===== src/rtl/vga_timing_gen.sv =====
// vga_timing_gen: 640x480@60 VGA raster timing with a registered, blanked RGB565 output stage.
// Optional macro VGA_PREFETCH_EN registers pixel_req/xpos/ypos one position ahead for a synchronous-read renderer.
module vga_timing_gen #(
  parameter int H_SYNC   = 96,
  parameter int H_BACK   = 48,
  parameter int H_DISP   = 640,
  parameter int H_FRONT  = 16,
  parameter int V_SYNC   = 2,
  parameter int V_BACK   = 33,
  parameter int V_DISP   = 480,
  parameter int V_FRONT  = 10,
  parameter int SYNC_POL = 0
) (
  input  logic        clk,
  input  logic        rst,
  input  logic [15:0] pixel_data,
  output logic        pixel_req,
  output logic [10:0] pixel_xpos,
  output logic [10:0] pixel_ypos,
  output logic        vga_hs,
  output logic        vga_vs,
  output logic        vga_de,
  output logic [15:0] vga_rgb,
  output logic        frame_start
);
  localparam logic [10:0] H_LAST     = 11'(H_SYNC + H_BACK + H_DISP + H_FRONT - 1);
  localparam logic [10:0] V_LAST     = 11'(V_SYNC + V_BACK + V_DISP + V_FRONT - 1);
  localparam logic [10:0] H_SYNC_END = 11'(H_SYNC);
  localparam logic [10:0] V_SYNC_END = 11'(V_SYNC);
  localparam logic [10:0] H_START    = 11'(H_SYNC + H_BACK);
  localparam logic [10:0] H_END      = 11'(H_SYNC + H_BACK + H_DISP);
  localparam logic [10:0] V_START    = 11'(V_SYNC + V_BACK);
  localparam logic [10:0] V_END      = 11'(V_SYNC + V_BACK + V_DISP);
  localparam logic        SYNC_ACT   = (SYNC_POL != 0);

  function automatic logic [10:0] h_next(input logic [10:0] h);
    return (h == H_LAST) ? 11'd0 : h + 11'd1;
  endfunction

  // The line counter only moves on the cycle the pixel counter wraps.
  function automatic logic [10:0] v_next(input logic [10:0] h, input logic [10:0] v);
    if (h != H_LAST) return v;
    return (v == V_LAST) ? 11'd0 : v + 11'd1;
  endfunction

  function automatic logic in_disp(input logic [10:0] h, input logic [10:0] v);
    return (h >= H_START) && (h < H_END) && (v >= V_START) && (v < V_END);
  endfunction

  logic [10:0] hcnt_q, hcnt_d;
  logic [10:0] vcnt_q, vcnt_d;
  logic        hs_raw, vs_raw, de_raw;
  logic        hs_q, vs_q, de_q, fs_q;
  logic [15:0] rgb_q;

  always_comb begin
    hcnt_d = h_next(hcnt_q);
    vcnt_d = v_next(hcnt_q, vcnt_q);
    hs_raw = (hcnt_q < H_SYNC_END);
    vs_raw = (vcnt_q < V_SYNC_END);
    de_raw = in_disp(hcnt_q, vcnt_q);
  end

  always_ff @(posedge clk) begin
    if (rst) begin
      hcnt_q <= 11'd0;
      vcnt_q <= 11'd0;
      hs_q   <= ~SYNC_ACT;
      vs_q   <= ~SYNC_ACT;
      de_q   <= 1'b0;
      rgb_q  <= 16'h0000;
      fs_q   <= 1'b0;
    end else begin
      hcnt_q <= hcnt_d;
      vcnt_q <= vcnt_d;
      hs_q   <= hs_raw ? SYNC_ACT : ~SYNC_ACT;
      vs_q   <= vs_raw ? SYNC_ACT : ~SYNC_ACT;
      de_q   <= de_raw;
      rgb_q  <= de_raw ? pixel_data : 16'h0000;
      fs_q   <= (hcnt_q == 11'd0) && (vcnt_q == 11'd0);
    end
  end

  assign vga_hs      = hs_q;
  assign vga_vs      = vs_q;
  assign vga_de      = de_q;
  assign vga_rgb     = rgb_q;
  assign frame_start = fs_q;

`ifdef VGA_PREFETCH_EN
  // After this edge the counter sits at (hcnt_d, vcnt_d); the request must already describe the position after that.
  logic [10:0] ahead_h_d, ahead_v_d;
  logic        ahead_de_d;
  logic        req_q;
  logic [10:0] xpos_q, ypos_q;

  always_comb begin
    ahead_h_d  = h_next(hcnt_d);
    ahead_v_d  = v_next(hcnt_d, vcnt_d);
    ahead_de_d = in_disp(ahead_h_d, ahead_v_d);
  end

  always_ff @(posedge clk) begin
    if (rst) begin
      req_q  <= 1'b0;
      xpos_q <= 11'd0;
      ypos_q <= 11'd0;
    end else begin
      req_q  <= ahead_de_d;
      xpos_q <= ahead_de_d ? ahead_h_d - H_START : 11'd0;
      ypos_q <= ahead_de_d ? ahead_v_d - V_START : 11'd0;
    end
  end

  assign pixel_req  = req_q;
  assign pixel_xpos = xpos_q;
  assign pixel_ypos = ypos_q;
`else
  assign pixel_req  = de_raw;
  assign pixel_xpos = de_raw ? hcnt_q - H_START : 11'd0;
  assign pixel_ypos = de_raw ? vcnt_q - V_START : 11'd0;
`endif

endmodule

===== config.mk =====
export PLATFORM = ihp-sg13g2
export DESIGN_NAME = vga_timing_gen
export DESIGN_NICKNAME = d
export VERILOG_FILES = /design/src/rtl/vga_timing_gen.sv
export SDC_FILE = /design/constraint.sdc
export NUM_CORES = 1
export LEC_CHECK = 0
export BUFFER_PORTS_ARGS = -buffer_cell sg13g2_buf_4
export CAP_MARGIN = 5
export CORE_MARGIN = 17
export CORE_UTILIZATION = 40
export CTS_BUF_LIST = sg13g2_buf_4 sg13g2_buf_8
export DETAILED_ROUTE_END_ITERATION = 16
export GPL_ROUTABILITY_DRIVEN = 0
export MAX_ROUTING_LAYER = Metal4
export PLACE_DENSITY = 0.63
export SETUP_SLACK_MARGIN = 0.2
export SYNTH_ARGS = -nofsm -noshare
export SYNTH_HDL_FRONTEND = slang
export SYNTH_SLANG_ARGS = --single-unit

===== constraint.sdc =====
create_clock -name clk -period 1.6 [get_ports clk]
set_input_delay 0.08 -clock clk [delete_from_list [all_inputs] [get_ports clk]]
set_output_delay 0.08 -clock clk [all_outputs]
set_load 0.03 [all_outputs]

==> reports/summary.txt, run 1 <==
total die area: 0.0178 mm^2
clock tree skew after final layout: 0.00466 ns
Die X: 134 um
Worst Path Max Fanout: 2
DP HPWL: 5.78 mm
min setup slack post-route: 0.0249 ns
run status: complete, no violations
count of H-tree levels built during CTS: 3
first-pass GRT wire length: 12.8 mm
Crit Path Class: reg -> out
RSZ-0062 raised after global routing: true
Placement Rows: 25
initial detailed-routing violation count: 96
synthesized area divided by synthesized cell count: 17.2 um^2
multiplexer share of the synthesized area: 0%
CTS root buffer: sg13g2_buf_4
area grow syn2layout: 49.8%
gr ovfl total: 0
Static Leak: 258 nW
arrival time at the worst endpoint: 1.50 ns
global-route usage over all layers: 9.09%
Vias per Instance: 4.98
Fmax: 0.635 GHz
number of sinks driven by the clock tree: 42
worst slack, placed: 0.0762 ns
global routing's busiest layer: Metal2
Metal2 layer usage reported by global route: 17.6%
overall via count from detail_route: 1898
antenna viol nets, final: 0
Final Cycle Share: 98.4%
endpoints failing setup: 0
number of warnings reported in the yosys synthesis log: 1
most instantiated flip-flop cell in the synthesis netlist: sg13g2_dfrbpq_1
finished layout cell area: 0.00593 mm^2
synthesized-area fraction occupied by and/or/nand/nor cells: 26.7%
ant diodes: 0
Metal4 global-route usage: 0.0792%
wire length reported by the detailed router: 7.96 mm
Max Slew Vio Count: 0
router iterations before antenna repair: 4
CP required: 1.52 ns
clock transition time at the flip-flop clock pins of the worst setup and hold paths: 0.04 ns
worst-case headroom to the max-slew limit: 89.8%
largest net degree at the start of global routing: 9
CTS tree: built
main combinational cell family by area after synthesis: simple AND/OR/NAND/NOR gates
flops & latches, synth: 42
CP Launch Type: register
Core Area: 0.00934 mm^2
peak ir drop on the vdd network: 0.00237 V
sequential cell area fraction in the yosys report: 51.9%
layout cell share with drive strength beyond 1: 28.3%
I/O Pins: 61
fin crit period: 1.58 ns
cell area reported after detailed placement: 0.00502 mm^2
number of unique standard cell types used by synthesis: 31
clock network latency to the later pin of the worst-skew pair: 0.23 ns
DRC violations left: 0
Hold Fails Final Rpt: 0
die extent in y: 134 um
initial antenna violation count: 0
port bufs: 57
min-delay worst type: reg -> reg
power per cell area: 335 mW/mm^2
fraction of synthesized cell area in xor and xnor cells: 8.79%
Tap Count: 0
Worst Tran Pin Value: 0.256 ns
number of instances in the synthesized netlist: 231
Metal3 layer usage reported by global route: 9.46%
initial standard-cell utilization of the core: 42.4%
maximum clock insertion buffer count: 2
Wirelength per Cell: 20.9 um
max-fanout violation count: 0
Finished Layout Cells: 381
Maximum Capacitance Violations: 0
clock buffer count from CTS: 9
number of nets in the layout: 395
area fraction in compound gates after synthesis: 4.85%
post-placement cell count: 337
via count of the first global-routing pass: 1996
summed instance area of the synthesized netlist: 0.00396 mm^2
Setup crit end kind: output pin
-- power by group --
| part | switching (W) | total, W | internal [W] |
|---|---|---|---|
| clock network | 0.000242 | 0.000460 | 0.000218 |
| logic | 0.0000413 | 0.0000945 | 0.0000531 |
| registers | 0.00000617 | 0.00143 | 0.00143 |
-- area by class of cell --
cell class,count,area (um^2)
flip-flops and latches,42,2070
repair buffers,107,1630
multi-input cells,162,1690
clock buffers,9,131
tie cells,45,327
clock inverters,6,32.7
inverters,10,59.9
fillers,497,3410
-- synth_stat cells, types with 3 or more instances --
cell	number	area share [%]
sg13g2_nor2_1	38	7.0
sg13g2_and2_1	22	5.0
sg13g2_nand4_1	7	1.9
sg13g2_nor4_1	7	1.9
sg13g2_xor2_1	8	2.9
sg13g2_a21oi_1	9	2.1
sg13g2_buf_1	6	1.1
sg13g2_xnor2_1	16	5.9
sg13g2_nor2b_1	5	1.1
sg13g2_nor3_1	7	1.6
sg13g2_buf_2	3	0.69
sg13g2_nand3_1	8	1.8
sg13g2_nand2_1	15	2.7
sg13g2_and4_1	5	1.8
sg13g2_dfrbpq_1	42	52
sg13g2_inv_1	10	1.4
sg13g2_o21ai_1	5	1.1
-- worst max-delay path: stages, from the launching register on --
cell             delay, ns
sg13g2_dfrbpq_2       0.19
sg13g2_nor4_2         0.13
sg13g2_nand4_1        0.16
sg13g2_a221oi_1       0.20
sg13g2_buf_1          0.11
sg13g2_buf_1          0.06
sg13g2_buf_1          0.06
sg13g2_buf_2          0.07
sg13g2_and4_1         0.18
sg13g2_buf_8          0.10
-- metrics by stage --
step | power (W) | TNS [ns] | utilization, % | hold slack (ns)
6_report | 0.00199 | 0 | 63.5 | 0.350
3_5_place_dp | 0.00152 | 0 | 53.7 | 0.231
2_1_floorplan | 0.00148 | 0 | - | 0.133
5_1_grt | 0.00206 | -1.21 | 63.5 | 0.361
4_1_cts | 0.00201 | 0 | 62.9 | 0.354
3_3_place_gp | 0.00152 | 0 | 53.7 | 0.230
-- registers in the layout, indices dropped and copies added (netlist names) --
name         flops
vga_rgb         16
hcnt_q          11
vcnt_q          11
frame_start      1
vga_de           1
vga_hs           1
vga_vs           1
-- placed cells by master, fill, tap and decap left out, types with 2 or more instances in the layout --
| master | synthesis | routed |
|---|---|---|
| sg13g2_tielo | 1 | 3 |
| sg13g2_nor2_1 | 38 | 24 |
| sg13g2_tiehi | 1 | 42 |
| sg13g2_a21oi_1 | 9 | 8 |
| sg13g2_dfrbpq_2 | 0 | 8 |
| sg13g2_and4_2 | 0 | 2 |
| sg13g2_nand3_1 | 8 | 8 |
| sg13g2_dfrbpq_1 | 42 | 34 |
| sg13g2_buf_4 | 2 | 49 |
| sg13g2_nor3_2 | 0 | 2 |
| sg13g2_nor4_2 | 1 | 2 |
| sg13g2_and2_1 | 22 | 22 |
| sg13g2_inv_1 | 10 | 15 |
| sg13g2_nand2_1 | 15 | 14 |
| sg13g2_nor2_2 | 0 | 14 |
| sg13g2_o21ai_1 | 5 | 5 |
| sg13g2_buf_8 | 2 | 22 |
| sg13g2_nand4_1 | 7 | 7 |
| sg13g2_a21oi_2 | 1 | 2 |
| sg13g2_a21o_1 | 2 | 2 |
| sg13g2_nor3_1 | 7 | 5 |
| sg13g2_and4_1 | 5 | 3 |
| sg13g2_xor2_1 | 8 | 8 |
| sg13g2_dlygate4sd3_1 | 0 | 17 |
| sg13g2_buf_1 | 6 | 23 |
| sg13g2_nor2b_1 | 5 | 5 |
| sg13g2_nor4_1 | 7 | 6 |
| sg13g2_xnor2_1 | 16 | 16 |
| sg13g2_buf_2 | 3 | 4 |
-- timing repair --
item                                    4_1_cts  5_1_grt
hold endpoints to repair                     17        0
hold buffers                                 17        0
resized for setup                            51       15
pin swaps                                    29        5
setup buffers                                12        0
gates cloned                                  0        0
endpoints found under the setup margin       33       47
-- per-layer routing --
metal | vias up | part of all wire, % | wire, um
Metal1 | 1045 | - | -
Metal2 | 824 | 58 | 4590
Metal4 | 0 | 1.9 | 150
Metal3 | 29 | 40 | 3220
Metal5 | - | 0 | 0
-- path summary, 6_finish.rpt --
check / from / to / slack (ns) / depth (start not counted)
worst max-delay path: vcnt_q[6] / pixel_ypos[5] / 0.02 / 9
worst min-delay path: hcnt_q[0] / hcnt_q[0] / 0.35 / 1
worst max register to register: vcnt_q[6] / vga_rgb[15] / 0.11 / 10
worst min register to register: hcnt_q[0] / hcnt_q[0] / 0.35 / 1
-- cell families after synthesis --
logic type	after synthesis
other	2
xor gates and xnor gates	24
DFF	42
and+or+nand+nor	119
buffers and inverters	25
AOI/OAI and AO/OA	19
(Power assumes the default switching activity.)
==> inputs of run 2 (changes only) <==
--- a/config.mk
+++ b/config.mk
@@ -9,7 +9,6 @@
 export CAP_MARGIN = 5
 export CORE_MARGIN = 17
 export CORE_UTILIZATION = 40
-export CTS_BUF_LIST = sg13g2_buf_4 sg13g2_buf_8
 export DETAILED_ROUTE_END_ITERATION = 16
 export GPL_ROUTABILITY_DRIVEN = 0
 export MAX_ROUTING_LAYER = Metal4
@@ -18,3 +17,4 @@
 export SYNTH_ARGS = -nofsm -noshare
 export SYNTH_HDL_FRONTEND = slang
 export SYNTH_SLANG_ARGS = --single-unit
+export TNS_END_PERCENT = 10
==> run 2 against run 1 <==
Effect of this change:
- cell area down 2.7%
- die area is the same
- largest cell class unchanged
- clock-buffer cell count is the same
- core utilization is 1.7 points lower
- first-iteration DRC count grew 5.2%
- clock power increased by 1%
- sequential power barely moved
- register-to-register slack got worse by 0.09 ns
- clock skew increased by 0.0021 ns
- final cell count is 0.79% lower
==> reports/summary.txt, run 2 (synthesis results as in run 1) <==
total die area: 0.0178 mm^2
Reg2Reg Launch Point: vcnt_q[5]
Vias per Instance: 5.02
port bufs: 57
post-placement cell count: 337
Worst Path Max Fanout: 2
RSZ-0062 raised after global routing: true
Wirelength per Cell: 20.9 um
first-pass GRT wire length: 12.1 mm
Post-Route Utilization: 61.8%
Core Area: 0.00934 mm^2
fin crit period: 1.59 ns
endpoints failing setup: 0
initial standard-cell utilization of the core: 42.4%
count of H-tree levels built during CTS: 3
run status: complete, no violations
most frequent cells in the layout: sg13g2_buf_4, sg13g2_tiehi, sg13g2_dfrbpq_1
peak ir drop on the vdd network: 0.00342 V
Final Cycle Share: 99.1%
accumulated negative setup slack: 0 ns
CP Launch Type: register
Max Slew Vio Count: 0
DP HPWL: 5.78 mm
worst-case headroom to the max-slew limit: 89.6%
area grow syn2layout: 45.7%
CP Cell Sequence: nor4_2 > nand4_1 > a221oi_1 > buf_1 > buf_1 > buf_1 > buf_2 > and4_1 > buf_8
antenna viol nets, final: 0
Finished Layout Cells: 378
commonest non-fill, non-tap cell in the layout: sg13g2_buf_4
via count of the first global-routing pass: 1952
max-fanout violation count: 0
router iterations before antenna repair: 4
Worst Tran Pin Value: 0.260 ns
final-layout fill cell count: 513
clock tree skew after final layout: 0.00673 ns
clock buffer count from CTS: 9
slowest stage cell, crit path: sg13g2_a221oi_1
Crit Path Class: reg -> out
initial detailed-routing violation count: 101
clock network latency to the later pin of the worst-skew pair: 0.23 ns
length in cells of the worst reg-to-reg path: 10
wire length reported by the detailed router: 7.90 mm
DRC violations left: 0
initial antenna violation count: 0
CTS root buffer: sg13g2_buf_4
arrival time at the worst endpoint: 1.51 ns
clock transition time at the flip-flop clock pins of the worst setup and hold paths: 0.05 ns
power per cell area: 345 mW/mm^2
cell occurring most often along the worst timing path: sg13g2_buf_1
Setup crit end kind: output pin
largest net degree at the start of global routing: 9
number of flip-flops in the largest register: 16
start point of the critical path: vcnt_q[5]
layout cell share with drive strength beyond 1: 26.5%
number of sinks driven by the clock tree: 42
min-delay worst type: reg -> reg
worst stage delay on the critical path: 0.21 ns
Hold Fails Final Rpt: 0
number of nets in the layout: 392
Fmax: 0.631 GHz
Tap Count: 0
die extent in y: 134 um
Placement Rows: 25
I/O Pins: 61
total Metal4 wirelength after detailed routing: 332 um
Die X: 134 um
wire length on Metal2: 4.29 mm
hold path depth: 1
gr ovfl total: 0
maximum clock insertion buffer count: 2
routed wire length on Metal3: 3.28 mm
CP required: 1.52 ns
startpoint of the tightest hold check path: hcnt_q[0]
Maximum Capacitance Violations: 0
CTS tree: built
overall via count from detail_route: 1899
global-route usage over all layers: 8.63%
Static Leak: 262 nW
ant diodes: 0
[run 2: area by class of cell]
type                       instances  area (um^2)  share of cell area [%]
clock buffer                       9          131                    2.26
inverter                          10         59.9                    1.04
tie                               45          327                    5.66
multi-input combinational        162         1670                    28.8
timing repair buffer             104         1490                    25.7
sequential                        42         2070                    35.9
clock inverter                     6         32.7                   0.566
[run 2: power by group]
group	switching [W]	total, W	internal, W
Sequential	0.00000635	0.00143	0.00143
Clock	0.000247	0.000465	0.000218
Combinational	0.0000411	0.0000943	0.0000531
Total	0.000294	0.00199	0.00170
[run 2: what timing repair did]
action,CTS,global route
gates resized for setup,12,36
setup endpoints to repair,33,48
hold buffers,17,0
hold endpoints to repair,17,0
cloned,0,0
setup buffers,8,1
pin swaps,7,5
[run 2: final timing paths]
| path | end | slack (ns) |
|---|---|---|
| hold / removal | hcnt_q[0] | 0.35 |
| setup / recovery | pixel_ypos[5] | 0.01 |
| setup reg to reg | vga_rgb[15] | 0.02 |
| hold reg to reg | hcnt_q[0] | 0.35 |
[run 2: through the flow]
| stage | instance area [um^2] | setup WS [ns] | total power [W] | hold WS (ns) |
|---|---|---|---|---|
| global placement | 5020 | 0.150 | 0.00152 | 0.230 |
| global route | 5770 | -0.127 | 0.00206 | 0.355 |
| detailed placement | 5020 | 0.0762 | 0.00152 | 0.231 |
| CTS | 5580 | 0.00323 | 0.00201 | 0.354 |
| finish | 5770 | 0.0146 | 0.00199 | 0.347 |
| floorplan | 4270 | 0.200 | 0.00148 | 0.133 |
[run 2: metal layers]
metal,share of wire [%],GRT usage [%]
Metal3,41,9.38
Metal2,54,16.2
Metal4,4.2,0.0792
Metal5,0,-
[run 2: worst max-delay path: cells and delay by family (launching register included)]
kind            cells  cell delay, ns
compound gates      1            0.21
simple gates        3            0.48
flops               1            0.19
buf+inv             5            0.40
==> inputs of run 3 (changes only) <==
--- a/config.mk
+++ b/config.mk
@@ -8,11 +8,11 @@
 export BUFFER_PORTS_ARGS = -buffer_cell sg13g2_buf_4
 export CAP_MARGIN = 5
 export CORE_MARGIN = 17
-export CORE_UTILIZATION = 40
+export CORE_UTILIZATION = 54
 export DETAILED_ROUTE_END_ITERATION = 16
 export GPL_ROUTABILITY_DRIVEN = 0
 export MAX_ROUTING_LAYER = Metal4
-export PLACE_DENSITY = 0.63
+export PLACE_DENSITY = 0.82
 export SETUP_SLACK_MARGIN = 0.2
 export SYNTH_ARGS = -nofsm -noshare
 export SYNTH_HDL_FRONTEND = slang
==> run 3 against run 2 <==
Effect of this change:
- sequential power about the same
- sequential share of layout area fell by 0.26 points
- critical endpoint is now pixel_ypos[4]
- critical path type unchanged
- global-route usage increased by 2.3 points
- cell area up 0.57%
- critical path depth decreased by 1
- combinational power up 2.8%
- register-to-register slack better by 0.22 ns
- non-clock buffer count decreased by 7
==> reports/summary.txt, run 3 (synthesis results as in run 1) <==
largest net degree at the start of global routing: 9
most frequent cells in the layout: sg13g2_buf_4, sg13g2_tiehi, sg13g2_dfrbpq_1
Finished Layout Cells: 371
Tap Count: 0
peak ir drop on the vdd network: 0.00276 V
gr ovfl total: 0
Worst Path Max Fanout: 5
Placement Rows: 22
global-route usage over all layers: 10.9%
total die area: 0.0143 mm^2
CP Launch Type: register
initial standard-cell utilization of the core: 56.1%
length in cells of the worst reg-to-reg path: 5
initial antenna violation count: 0
count of H-tree levels built during CTS: 3
clock transition time at the flip-flop clock pins of the worst setup and hold paths: 0.05 ns
commonest non-fill, non-tap cell in the layout: sg13g2_buf_4
fin crit period: 1.58 ns
number of nets in the layout: 385
I/O Pins: 61
wire length reported by the detailed router: 8.59 mm
number of flip-flops in the largest register: 16
hold path depth: 3
power per cell area: 343 mW/mm^2
layout cell share with drive strength beyond 1: 28.0%
die extent in y: 120 um
Worst Tran Pin Value: 0.309 ns
Vias per Instance: 5.36
Core Area: 0.00707 mm^2
port bufs: 57
arrival time at the worst endpoint: 1.50 ns
overall via count from detail_route: 1987
first-pass GRT wire length: 12.3 mm
clock buffer count from CTS: 9
via count of the first global-routing pass: 1923
Final Cycle Share: 98.5%
endpoint of the worst hold-timing path: vga_vs
ant diodes: 0
area grow syn2layout: 46.5%
RSZ-0062 raised after global routing: true
Setup crit end kind: output pin
CP required: 1.52 ns
Reg2Reg Launch Point: hcnt_q[0]
min-delay worst type: in -> reg
DP HPWL: 5.65 mm
run status: complete, no violations
Maximum Capacitance Violations: 0
DRC violations left: 0
antenna viol nets, final: 0
Hold Fails Final Rpt: 0
CTS tree: built
number of sinks driven by the clock tree: 42
Max Slew Vio Count: 0
Static Leak: 132 nW
maximum clock insertion buffer count: 2
initial detailed-routing violation count: 208
endpoints failing setup: 0
Die X: 120 um
Wirelength per Cell: 23.1 um
Fmax: 0.634 GHz
startpoint of the tightest hold check path: rst
Worst R2R End: vcnt_q[6]
Worst R2R Setup Slack: 0.24 ns
Crit Path Class: reg -> out
max-fanout violation count: 0
clock network latency to the later pin of the worst-skew pair: 0.23 ns
clock tree skew after final layout: 0.00705 ns
overall power: 0.00199 W
CTS root buffer: sg13g2_buf_4
worst-case headroom to the max-slew limit: 87.7%
tightest hold margin: 0.120 ns
post-placement cell count: 333
router iterations before antenna repair: 4
==> run 3: worst max-delay path, cell delays in order (launching register included) <==
cell	delay, ns
sg13g2_dfrbpq_2	0.19
sg13g2_nor4_2	0.14
sg13g2_nand4_1	0.17
sg13g2_a221oi_1	0.21
sg13g2_nand3_1	0.15
sg13g2_buf_2	0.14
sg13g2_buf_8	0.09
sg13g2_a21oi_2	0.08
sg13g2_buf_8	0.10
==> run 3: what timing repair did <==
action                                  4_1_cts  5_1_grt
setup buffers                                 6        1
gates resized for setup                      33       27
gates cloned                                  0        0
endpoints found under the hold margin        15        1
endpoints found under the setup margin       34       52
pin swaps                                     5       28
hold buffers                                 15        1
==> run 3: final cells by class <==
type | count | area, um^2
Clock inverter | 6 | 32.7
Clock buffer | 9 | 131
Multi-Input combinational cell | 162 | 1680
Fill cell | 267 | 1260
Inverter | 10 | 61.7
Timing Repair Buffer | 97 | 1510
Tie cell | 45 | 327
Sequential cell | 42 | 2070
==> run 3: through the flow <==
step                utilization [%]  setup TNS [ns]  cell area [um^2]  setup WS [ns]
floorplan                         -               0              4270          0.200
global placement               70.6               0              4990          0.175
detailed placement             70.6               0              4990         0.0921
CTS                            79.6               0              5620         0.0407
global route                   82.2           -1.29              5810         -0.121
finish                         82.2               0              5810         0.0232
==> run 3: per-layer routing <==
layer | vias to the layer above | share of wire, % | wire (um) | GRT usage, %
Metal1 | 1030 | - | - | -
Metal2 | 883 | 59 | 5050 | 21.8
Metal3 | 74 | 36 | 3130 | 10.7
Metal4 | 0 | 4.8 | 408 | 0.399
Metal5 | - | 0 | 0 | -
==> run 3: power by group <==
group | switching, W | total, W | internal [W]
clock network | 0.000240 | 0.000458 | 0.000218
logic | 0.0000446 | 0.0000969 | 0.0000523
registers | 0.00000664 | 0.00143 | 0.00143
==> run 3: how the worst max path moves through the flow <==
stage                         start       endpoint
after detailed placement  vcnt_q[6]  pixel_xpos[4]
after global routing      vcnt_q[6]  pixel_ypos[4]
after global placement    vcnt_q[6]  pixel_ypos[6]
after CTS                 vcnt_q[5]  pixel_xpos[4]
after floorplan           vcnt_q[5]  pixel_xpos[0]
final                     vcnt_q[5]  pixel_ypos[4]
